`config.mk`:
```
export PLATFORM = asap7
export DESIGN_NAME = pipeline_hazard_ctrl_flat
export DESIGN_NICKNAME = d
export VERILOG_FILES = /design/src/rtl/cpu_hazard_pkg.sv /design/src/rtl/pipeline_hazard_ctrl_if.sv /design/src/rtl/sat_counter.sv /design/src/rtl/pipeline_hazard_ctrl.sv /design/src/flat_wrapper.sv
export SDC_FILE = /design/constraint.sdc
export NUM_CORES = 1
export LEC_CHECK = 0
export BUFFER_PORTS_ARGS = -buffer_cell BUFx2_ASAP7_75t_R
export CORE_MARGIN = 1
export CORE_UTILIZATION = 54
export CORNER = TC
export CTS_CLUSTER_DIAMETER = 50
export CTS_CLUSTER_SIZE = 30
export DETAILED_ROUTE_END_ITERATION = 10
export GPL_TIMING_DRIVEN = 0
export PLACE_DENSITY_LB_ADDON = 0.2
export SLEW_MARGIN = 0
export SYNTH_ARGS = -nofsm -noshare
export SYNTH_HDL_FRONTEND = slang
export SYNTH_SLANG_ARGS = --single-unit
```
`constraint.sdc`:
```
# times in ps, capacitances in fF
create_clock -name clk -period 340 [get_ports clk]
set_clock_uncertainty 5 [all_clocks]
set_input_delay 34 -clock clk [delete_from_list [all_inputs] [get_ports clk]]
set_output_delay 34 -clock clk [all_outputs]
set_load 1 [all_outputs]
```
`src/rtl/cpu_hazard_pkg.sv`:
```
// ---------------------------------------------------------------------------
// cpu_hazard_pkg
// Shared definitions for the pipeline interlock controller of the 16-bit
// five-stage core.
//   - hz_state_e : interlock FSM state encodings (RUN / FLUSH / MEM_WAIT)
//   - REG_W      : register specifier width
//   - RS_HI/RT_HI: bit positions of the Rs / Rt fields in an instruction word
//   - NOP_INSTR  : instruction word that the pipeline registers load on a
//                  flush or bubble
//   - reg_hit()  : source/destination register match helper
// ---------------------------------------------------------------------------
package cpu_hazard_pkg;

  typedef enum logic [1:0] {
    HZ_RUN      = 2'd0,
    HZ_FLUSH    = 2'd1,
    HZ_MEM_WAIT = 2'd2
  } hz_state_e;

  localparam int REG_W = 3;

  localparam int RS_HI = 10;
  localparam int RS_LO = RS_HI - REG_W + 1;
  localparam int RT_HI = 7;
  localparam int RT_LO = RT_HI - REG_W + 1;

  localparam logic [15:0] NOP_INSTR = 16'h0000;

  // A source operand only creates a dependency if the instruction really
  // reads it. r0 is an ordinary register here, so a match on r0 also counts.
  function automatic logic reg_hit(input logic             used,
                                   input logic [REG_W-1:0] src,
                                   input logic [REG_W-1:0] dst);
    return used && (src == dst);
  endfunction

endpackage

```
`src/rtl/pipeline_hazard_ctrl_if.sv`:
```
// ---------------------------------------------------------------------------
// pipeline_hazard_ctrl_if
// Bundle between the pipeline datapath and the interlock controller.
//   Hazard information (datapath -> controller):
//     id_rs, id_rs_used, id_rt, id_rt_used   decode-stage source operands
//     ex_dest, ex_dest_valid, ex_is_load     execute-stage destination info
//     ex_redirect                            taken branch / jump in EX
//     mem_req, mem_ready                     data-memory handshake
//   Pipeline register control (controller -> datapath):
//     pc_en, if_id_en, if_id_flush, id_ex_en, id_ex_bubble,
//     ex_mem_en, mem_wb_bubble
// Modports: master = pipeline datapath, slave = interlock controller.
// ---------------------------------------------------------------------------
interface pipeline_hazard_ctrl_if;
  import cpu_hazard_pkg::*;

  logic [REG_W-1:0] id_rs;
  logic             id_rs_used;
  logic [REG_W-1:0] id_rt;
  logic             id_rt_used;
  logic [REG_W-1:0] ex_dest;
  logic             ex_dest_valid;
  logic             ex_is_load;
  logic             ex_redirect;
  logic             mem_req;
  logic             mem_ready;

  logic             pc_en;
  logic             if_id_en;
  logic             if_id_flush;
  logic             id_ex_en;
  logic             id_ex_bubble;
  logic             ex_mem_en;
  logic             mem_wb_bubble;

  modport master (
    output id_rs, id_rs_used, id_rt, id_rt_used,
           ex_dest, ex_dest_valid, ex_is_load, ex_redirect,
           mem_req, mem_ready,
    input  pc_en, if_id_en, if_id_flush, id_ex_en, id_ex_bubble,
           ex_mem_en, mem_wb_bubble
  );

  modport slave (
    input  id_rs, id_rs_used, id_rt, id_rt_used,
           ex_dest, ex_dest_valid, ex_is_load, ex_redirect,
           mem_req, mem_ready,
    output pc_en, if_id_en, if_id_flush, id_ex_en, id_ex_bubble,
           ex_mem_en, mem_wb_bubble
  );

endinterface

```
`src/rtl/sat_counter.sv`:
```
// ---------------------------------------------------------------------------
// sat_counter
// Saturating up-counter used for the interlock performance statistics.
//   clk    in   core clock
//   rst_n  in   synchronous reset, active-low
//   inc    in   count this cycle
//   clr    in   synchronous clear, wins over inc
//   count  out  CNT_W  current value, sticks at all-ones
// ---------------------------------------------------------------------------
module sat_counter #(
  parameter int CNT_W = 16
) (
  input  logic             clk,
  input  logic             rst_n,
  input  logic             inc,
  input  logic             clr,
  output logic [CNT_W-1:0] count
);

  // Clear has priority so software sees a clean zero right after clearing,
  // even if the event being counted is still happening.
  always_ff @(posedge clk) begin
    if (!rst_n) begin
      count <= '0;
    end else if (clr) begin
      count <= '0;
    end else if (inc && (count != '1)) begin
      count <= count + CNT_W'(1);
    end
  end

endmodule

```
`src/rtl/pipeline_hazard_ctrl.sv`:
```
// ---------------------------------------------------------------------------
// pipeline_hazard_ctrl
// Interlock / stall controller for the 16-bit five-stage core. Resolves the
// hazards forwarding cannot: load-use (one bubble), taken redirect from EX
// (multi-cycle IF/ID flush) and data-memory wait states (full freeze).
//   clk          in   core clock
//   rst_n        in   synchronous reset, active-low
//   hz           slave modport of pipeline_hazard_ctrl_if (hazard inputs,
//                pipeline register enables / flushes / bubbles)
//   perf_clr     in   synchronous clear of both performance counters
//   hz_state     out  2      current FSM state (debug)
//   stall_count  out  CNT_W  cycles with pc_en=0 (saturating)
//   flush_count  out  CNT_W  cycles with if_id_flush=1 (saturating)
// ---------------------------------------------------------------------------
module pipeline_hazard_ctrl
  import cpu_hazard_pkg::*;
#(
  parameter int REDIRECT_PENALTY = 2,
  parameter int CNT_W            = 16
) (
  input  logic                   clk,
  input  logic                   rst_n,
  pipeline_hazard_ctrl_if.slave  hz,
  input  logic                   perf_clr,
  output logic [1:0]             hz_state,
  output logic [CNT_W-1:0]       stall_count,
  output logic [CNT_W-1:0]       flush_count
);

  // fc counts the flush cycles still owed after the redirect cycle itself.
  localparam logic [2:0] FC_INIT = 3'(REDIRECT_PENALTY - 1);

  hz_state_e  state, state_nxt;
  hz_state_e  ret, ret_nxt;
  hz_state_e  eff_state;
  logic [2:0] fc, fc_nxt;

  logic memstall;
  logic load_use;

  logic pc_en;
  logic if_id_en;
  logic if_id_flush;
  logic id_ex_en;
  logic id_ex_bubble;
  logic ex_mem_en;
  logic mem_wb_bubble;

  assign memstall = hz.mem_req & ~hz.mem_ready;

  assign load_use = hz.ex_is_load & hz.ex_dest_valid &
                    (reg_hit(hz.id_rs_used, hz.id_rs, hz.ex_dest) |
                     reg_hit(hz.id_rt_used, hz.id_rt, hz.ex_dest));

  // When the memory wait finishes, the controller behaves as if it were
  // still in the state it was frozen in, so an interrupted flush resumes.
  assign eff_state = (state == HZ_MEM_WAIT) ? ret : state;

  // State register plus flush down-counter and the state to return to after
  // a memory wait.
  always_ff @(posedge clk) begin
    if (!rst_n) begin
      state <= HZ_RUN;
      fc    <= '0;
      ret   <= HZ_RUN;
    end else begin
      state <= state_nxt;
      fc    <= fc_nxt;
      ret   <= ret_nxt;
    end
  end

  // Next-state and pipeline control. Priority: reset, memory freeze,
  // redirect, flush in progress, load-use.
  always_comb begin
    state_nxt     = state;
    fc_nxt        = fc;
    ret_nxt       = ret;
    pc_en         = 1'b1;
    if_id_en      = 1'b1;
    if_id_flush   = 1'b0;
    id_ex_en      = 1'b1;
    id_ex_bubble  = 1'b0;
    ex_mem_en     = 1'b1;
    mem_wb_bubble = 1'b0;

    if (!rst_n) begin
      pc_en         = 1'b0;
      if_id_en      = 1'b0;
      id_ex_en      = 1'b0;
      ex_mem_en     = 1'b0;
      if_id_flush   = 1'b1;
      id_ex_bubble  = 1'b1;
      mem_wb_bubble = 1'b1;
    end else if (memstall) begin
      pc_en         = 1'b0;
      if_id_en      = 1'b0;
      id_ex_en      = 1'b0;
      ex_mem_en     = 1'b0;
      mem_wb_bubble = 1'b1;
      if (state != HZ_MEM_WAIT) begin
        state_nxt = HZ_MEM_WAIT;
        ret_nxt   = state;
      end
    end else if (hz.ex_redirect) begin
      // PC takes the branch target; the two younger instructions are dead.
      if_id_flush  = 1'b1;
      id_ex_bubble = 1'b1;
      if (REDIRECT_PENALTY > 1) begin
        state_nxt = HZ_FLUSH;
        fc_nxt    = FC_INIT;
      end else begin
        state_nxt = HZ_RUN;
        fc_nxt    = '0;
      end
    end else if (eff_state == HZ_FLUSH) begin
      // Decode holds a flushed NOP, so no load-use check here.
      if_id_flush = 1'b1;
      if (fc <= 3'd1) begin
        fc_nxt    = '0;
        state_nxt = HZ_RUN;
      end else begin
        fc_nxt    = fc - 3'd1;
        state_nxt = HZ_FLUSH;
      end
    end else begin
      state_nxt = HZ_RUN;
      if (load_use) begin
        pc_en        = 1'b0;
        if_id_en     = 1'b0;
        id_ex_bubble = 1'b1;
      end
    end
  end

  assign hz.pc_en         = pc_en;
  assign hz.if_id_en      = if_id_en;
  assign hz.if_id_flush   = if_id_flush;
  assign hz.id_ex_en      = id_ex_en;
  assign hz.id_ex_bubble  = id_ex_bubble;
  assign hz.ex_mem_en     = ex_mem_en;
  assign hz.mem_wb_bubble = mem_wb_bubble;

  assign hz_state = state;

  // Reset cycles force the controls but must not be counted.
  sat_counter #(.CNT_W(CNT_W)) u_stall_cnt (
    .clk   (clk),
    .rst_n (rst_n),
    .inc   (rst_n & ~pc_en),
    .clr   (perf_clr),
    .count (stall_count)
  );

  sat_counter #(.CNT_W(CNT_W)) u_flush_cnt (
    .clk   (clk),
    .rst_n (rst_n),
    .inc   (rst_n & if_id_flush),
    .clr   (perf_clr),
    .count (flush_count)
  );

endmodule

```
`src/flat_wrapper.sv`:
```
// flat-port wrapper written by rule: the top's interface ports become plain ports
module pipeline_hazard_ctrl_flat import cpu_hazard_pkg::*;
#(
  parameter int REDIRECT_PENALTY = 2,
  parameter int CNT_W            = 16
)
  (clk, rst_n, perf_clr, hz_state, stall_count, flush_count, hz_id_rs, hz_id_rs_used, hz_id_rt, hz_id_rt_used, hz_ex_dest, hz_ex_dest_valid, hz_ex_is_load, hz_ex_redirect, hz_mem_req, hz_mem_ready, hz_pc_en, hz_if_id_en, hz_if_id_flush, hz_id_ex_en, hz_id_ex_bubble, hz_ex_mem_en, hz_mem_wb_bubble);
  pipeline_hazard_ctrl_if hz_i ();
  input  logic clk;
  input  logic rst_n;
  input  logic perf_clr;
  output logic [1:0] hz_state;
  output logic [CNT_W-1:0] stall_count;
  output logic [CNT_W-1:0] flush_count;
  input wire logic [$bits(hz_i.id_rs)-1:0] hz_id_rs;
  input wire logic [$bits(hz_i.id_rs_used)-1:0] hz_id_rs_used;
  input wire logic [$bits(hz_i.id_rt)-1:0] hz_id_rt;
  input wire logic [$bits(hz_i.id_rt_used)-1:0] hz_id_rt_used;
  input wire logic [$bits(hz_i.ex_dest)-1:0] hz_ex_dest;
  input wire logic [$bits(hz_i.ex_dest_valid)-1:0] hz_ex_dest_valid;
  input wire logic [$bits(hz_i.ex_is_load)-1:0] hz_ex_is_load;
  input wire logic [$bits(hz_i.ex_redirect)-1:0] hz_ex_redirect;
  input wire logic [$bits(hz_i.mem_req)-1:0] hz_mem_req;
  input wire logic [$bits(hz_i.mem_ready)-1:0] hz_mem_ready;
  output wire logic [$bits(hz_i.pc_en)-1:0] hz_pc_en;
  output wire logic [$bits(hz_i.if_id_en)-1:0] hz_if_id_en;
  output wire logic [$bits(hz_i.if_id_flush)-1:0] hz_if_id_flush;
  output wire logic [$bits(hz_i.id_ex_en)-1:0] hz_id_ex_en;
  output wire logic [$bits(hz_i.id_ex_bubble)-1:0] hz_id_ex_bubble;
  output wire logic [$bits(hz_i.ex_mem_en)-1:0] hz_ex_mem_en;
  output wire logic [$bits(hz_i.mem_wb_bubble)-1:0] hz_mem_wb_bubble;
  assign hz_i.id_rs = hz_id_rs;
  assign hz_i.id_rs_used = hz_id_rs_used;
  assign hz_i.id_rt = hz_id_rt;
  assign hz_i.id_rt_used = hz_id_rt_used;
  assign hz_i.ex_dest = hz_ex_dest;
  assign hz_i.ex_dest_valid = hz_ex_dest_valid;
  assign hz_i.ex_is_load = hz_ex_is_load;
  assign hz_i.ex_redirect = hz_ex_redirect;
  assign hz_i.mem_req = hz_mem_req;
  assign hz_i.mem_ready = hz_mem_ready;
  assign hz_pc_en = hz_i.pc_en;
  assign hz_if_id_en = hz_i.if_id_en;
  assign hz_if_id_flush = hz_i.if_id_flush;
  assign hz_id_ex_en = hz_i.id_ex_en;
  assign hz_id_ex_bubble = hz_i.id_ex_bubble;
  assign hz_ex_mem_en = hz_i.ex_mem_en;
  assign hz_mem_wb_bubble = hz_i.mem_wb_bubble;
  pipeline_hazard_ctrl #(.REDIRECT_PENALTY(REDIRECT_PENALTY), .CNT_W(CNT_W)) u_core (.clk(clk), .rst_n(rst_n), .hz(hz_i), .perf_clr(perf_clr), .hz_state(hz_state), .stall_count(stall_count), .flush_count(flush_count));
endmodule
```
Word-level counts from Yosys, hierarchy flattened
Index checks and enable logic that the tools add are counted.
- add/subtract/negate cells: 3
- multipliers: 0
- div/mod/pow operators: 0
- order comparisons: 1
- equality and inequality tests: 8
- shift-type cells: 0
- muxes and demuxes: 27
- bitwise gates (word level): 10
- reduce and logical (&&, ||, !) cells: 8
- operators by type and width (kind ; number):
    $add 16x1->16 const B ; 2
    $ne 16x16->1 const B ; 2
    $mux 1 ; 20
    $mux 3 ; 3
    $mux 2 ; 4
    $eq 3x3->1 ; 2
    $and 1x1->1 ; 5
    $logic_and 1x1->1 ; 4
    $ne 2x2->1 const B ; 2
    $not 1->1 ; 4
    $reduce_and 2->1 ; 2
    $le 3x1->1 const B ; 1
    $sub 3x1->3 const B ; 1
    $eq 2x1->1 const B ; 1
    $eq 2x2->1 const B ; 1
    $reduce_bool 2->1 ; 1
    $reduce_or 2->1 ; 1
    $or 1x1->1 ; 1
- register bits after elaboration: 39
- latch bits: 0
- bits in writable memories: 0
- ROM bits: 0
- bits of input ports: 19
- output and inout port bits: 41
- word-level logic and storage cells: 62
- memories kept: 0

Depth between registers and ports, before layout
- depth after elaboration: 12
- mapped depth: 7
- gate-level depth less buffers: 6

Hierarchy
A second synthesis with hierarchy kept.
- cells, all modules: 265
- area total of the unflattened synthesis: 33.184 sq um
- modules (own cells, without submodules) (module ; times used ; cells an instance ; area each (sq um) ; sequential area each (sq um)):
    sat_counter ; 2 ; 101 ; 12.889 ; 4.666
    pipeline_hazard_ctrl ; 1 ; 63 ; 7.407 ; 2.041

Least setup slack after synthesis
OpenSTA, ideal clock, no wires.
- kind: register to register
- start point: register u_core.u_stall_cnt.count[0]
- end point: register u_core.u_stall_cnt.count[11]
- library setup time: 20.2 ps
- data arrival time: 281.8 ps
- data required time: 314.8 ps
- setup slack: 33.1 ps
- stages on the path, launching flop included: 8
- buffers on the path: 1
- period minus slack after synthesis: 306.9 ps
- cell sequence: DFFHQNx1 -> OR5x1 -> OR4x1 -> AND2x2 -> AO31x2 -> BUFx12f -> NAND3x2 -> AND3x2
- longest elaborated chain between the ends: 2
- elaborated cells between the ends (all ways): 3
- those cells by class: add/sub: 1; eq/ne: 1; reduce/logical: 1
- RTL lines (what ; RTL line ; source):
    start, declared ; sat_counter.sv:17 ; output logic [CNT_W-1:0] count
    start signal, assigned ; sat_counter.sv:28 ; count <= count + CNT_W'(1);
    parallel branches: the longest is 2 deep, another holds $add 16x1->16 ; -- ;
Several ways; the timed one is not identified.
A chain may end at the register's enable or synchronous reset.

Final worst setup path
- start point: register u_core.state[0], in the netlist u_core.hz_state[0]
- end point: output hz_id_ex_bubble
- longest elaborated chain between the ends: 7
- RTL lines (what ; RTL line ; source):
    start, declared ; pipeline_hazard_ctrl.sv:33 ; hz_state_e state, state_nxt;
    start signal, assigned ; pipeline_hazard_ctrl.sv:67 ; state <= state_nxt;
    $eq 2x2->1 ; pipeline_hazard_ctrl.sv:57 ; assign eff_state = (state == HZ_MEM_WAIT) ? ret : state;
    $mux 2 * ; pipeline_hazard_ctrl.sv:57 ;
    $eq 2x1->1 * ; pipeline_hazard_ctrl.sv:116 ; end else if (eff_state == HZ_FLUSH) begin
    $mux 1 * ; pipeline_hazard_ctrl.sv:116 ;
    $mux 1 * ; pipeline_hazard_ctrl.sv:105 ; end else if (hz.ex_redirect) begin
    $mux 1 * ; pipeline_hazard_ctrl.sv:95 ; end else if (memstall) begin
    $mux 1 * ; pipeline_hazard_ctrl.sv:87 ; if (!rst_n) begin
    end, declared ; flat_wrapper.sv:29 ; output wire logic [$bits(hz_i.id_ex_bubble)-1:0] hz_id_ex_bubble;
Mark *: on every way between the ends. The rest lies on a longest branch, timed or not.

==> impl_metrics.tcl <==
set metrics [dict create \
    grt-ovfl-total 0 \
    critPathArrivalTime_ps 290 \
    syn_avg_cell_area_um2 0.123 \
    tightest_slew_ps 70.3 \
    fin_util 0.683 \
    cp-start-kind "register" \
    syn_inst 253 \
    drtPass1Iterations 3 \
    clock_sinks 39 \
    drc_errors 0 \
    fp.dieH_um 9.59 \
    viasPerCell 6.34 \
    vdd_ir_drop_max_uv 1160 \
    fp.coreArea_um2 55.1 \
    ys_seq_area_frac 0.366 \
    grt_pass1_vias 2276 \
    dieArea_um2 92.0 \
    ys_types 29 \
    place.detailed.hpwl_um 470 \
    status "complete, no violations" \
    synth_area_um2 31.1 \
    max-slew-margin-rel 0.780 \
    port_buffers 59 \
    drv_cap 0 \
    finalSetupViolCount 0 \
    nFillCells 307 \
    fmax_mhz 3040 \
    route.m3.wl_um 266 \
    grt_use_total 0.0817 \
    gp_congestion 0.545 \
    cts-buffers-inserted 5 \
    yosys.area.top_type "DFFHQNx1" \
    synth_nets 272 \
    min_path_cells 3 \
    synthToLayoutAreaGrowth_pct 21.0 \
    grt_pass1_wl_um 955 \
    drive_gt1_frac 0.374 \
    synth-seq-cells 39 \
    wl_m2_um 221 \
    grt_start_max_net_pins 11 \
    slew_viol_final 0 \
    yosysWarnings 1 \
    multi_input_area_um2 16.8 \
    dp_cells 366 \
    cts_tree "done" \
    wire_per_inst_um 1.56 \
    rsz0062_at_grt "no" \
    tns_ps 0 \
    final_cells 375 \
    endpoint_kind "output pin" \
    seq_area_um2 11.4 \
    p_leak_nw 34.2 \
    synth_area_leaders "DFFHQNx1 (37%), INVx1 (6.9%), XNOR2x2 (6.2%)" \
    wl_m4_um 71 \
    cts_buffer_depth 2 \
    diodes 0 \
    die_w_um 9.59 \
    path_clk_slew_ps 33 \
    clock-root-buffer "BUFx2" \
    hp-class "primary input to register" \
    path_class "register to output pin" \
    htree_num_levels 2 \
    finalHoldViolCount 0 \
    path_max_fanout 4 \
    finalCriticalPeriod_ps 329 \
    ctsResizeCount 0 \
    routed_wl_um 584 \
    worstRegToRegCells 7 \
    vias 2376 \
    antenna_left 0 \
    post-route-period-util 0.968 \
    pin_count 60 \
    ys_async_sr_fraction 0 \
    start_util 0.565 \
    fin_nets 341 \
    synth_top_area_frac 0.366 \
    required_ps 301 \
    drt_iter0_drc 27 \
    power.density_nw_per_um2 5990 \
    num_rows 27 \
    worstSkewPairLatency_ps 53 \
    synth-main-ff-cell "DFFHQNx1" \
]
cell usage after synthesis, types with 3 or more instances:
cell type / instances
AND2x2: 10
AND3x1: 18
AND3x2: 3
AND4x1: 8
AO21x1: 17
AOI21x1: 7
BUFx2: 6
DFFHQNx1: 39
INVx1: 49
NAND2x1: 21
NOR2x1: 6
NOR3x1: 4
OA211x2: 6
OA21x2: 7
OAI21x1: 4
OR3x1: 9
OR4x1: 10
OR5x1: 4
XNOR2x2: 12
cell type report:
class / instances / share of cell area
clock buffers: 6 / 0.0116
plain buffers: 8 / 0.0225
repair buffers: 62 / 0.120
flip-flops and latches: 39 / 0.302
inverters: 49 / 0.0569
well taps: 54 / 0.0418
multi-input cells: 157 / 0.445
worst max-delay path, cell delays in order, from the launching register on:
cell and delay, ps:
DFFHQNx1 69, INVx1 19, OR4x1 37, OA211x2 43, OR3x1 31, OA21x2 18
BUFx2 19
per-layer routing:
layer,GRT usage,vias to the layer above,share of wire
M1,-,982,-
M2,0.165,1237,0.38
M7,0,-,0
M4,0.0497,27,0.12
M5,0.0305,0,0.045
M6,0,0,0
M3,0.156,130,0.46
repair_timing:
item                                   in CTS  in global routing
hold buffers                                1                  1
endpoints found under the hold margin       1                  1
setup endpoints to repair                   0                  1
setup buffers                               0                  1
power by group:
part	internal, mW	switching, mW	leakage (nW)
logic	0.0149	0.0144	25.3
registers	0.136	0.00117	8.55
clock network	0.0180	0.0413	0.409
total	0.169	0.0568	34.2
stage by stage:
step	cell area, µm²	worst slack [ps]	total power, mW	hold WS, ps
6_report	37.7	10.9	0.226	9.93
5_1_grt	37.7	0.930	0.231	7.35
4_1_cts	37.5	7.47	0.226	1.76
3_5_place_dp	37.0	14.2	0.172	53.0
3_3_place_gp	37.0	15.2	0.172	52.6
2_1_floorplan	31.1	33.1	0.163	33.4
path summary, 6_finish.rpt:
check                                                  start                            to  slack, ps
worst max register to register   u_core.u_stall_cnt.count[0]  u_core.u_stall_cnt.count[11]         11
worst max-delay path                      u_core.hz_state[0]               hz_id_ex_bubble         11
worst min register to register  u_core.u_flush_cnt.count[15]  u_core.u_flush_cnt.count[15]         52
worst min-delay path                          hz_ex_redirect                  u_core.fc[1]         10
cells by family (layout without fill, tap and decap cells):
kind of cell,Yosys count,in the layout,synth area share
buffers and inverters,57,125,0.0961
xor gates and xnor gates,12,12,0.0619
DFF,39,39,0.366
AOI/OAI and AO/OA,45,45,0.160
and+or+nand+nor,100,100,0.317
sequential cells by signal (all words and copies together) (netlist names):
register / cells
u_core.hz_state: 2
u_core.ret: 2
u_core.u_flush_cnt.count: 16
u_core.fc: 3
u_core.u_stall_cnt.count: 16
cells in the final DEF, fill, tap and decap left out:
cell type,n
OA211x2,6
OR4x1,10
BUFx6f,1
AND3x2,3
AND3x1,18
AND4x1,8
INVx1,49
XNOR2x2,12
NAND3x2,1
AO21x1,17
DFFHQNx1,39
AND5x1,2
OR3x1,9
OR2x2,2
AOI21x1,7
BUFx2,73
NOR3x1,4
AO31x2,2
AO221x1,1
OR5x1,4
NAND3x1,1
NAND2x1,21
NAND2x2,1
OAI21x1,4
NOR2x1,6
BUFx12f,1
OA21x2,7
AND2x2,10
BUFx3,1
AOI211x1,1
Note: power is estimated with default switching activity, not from simulation.
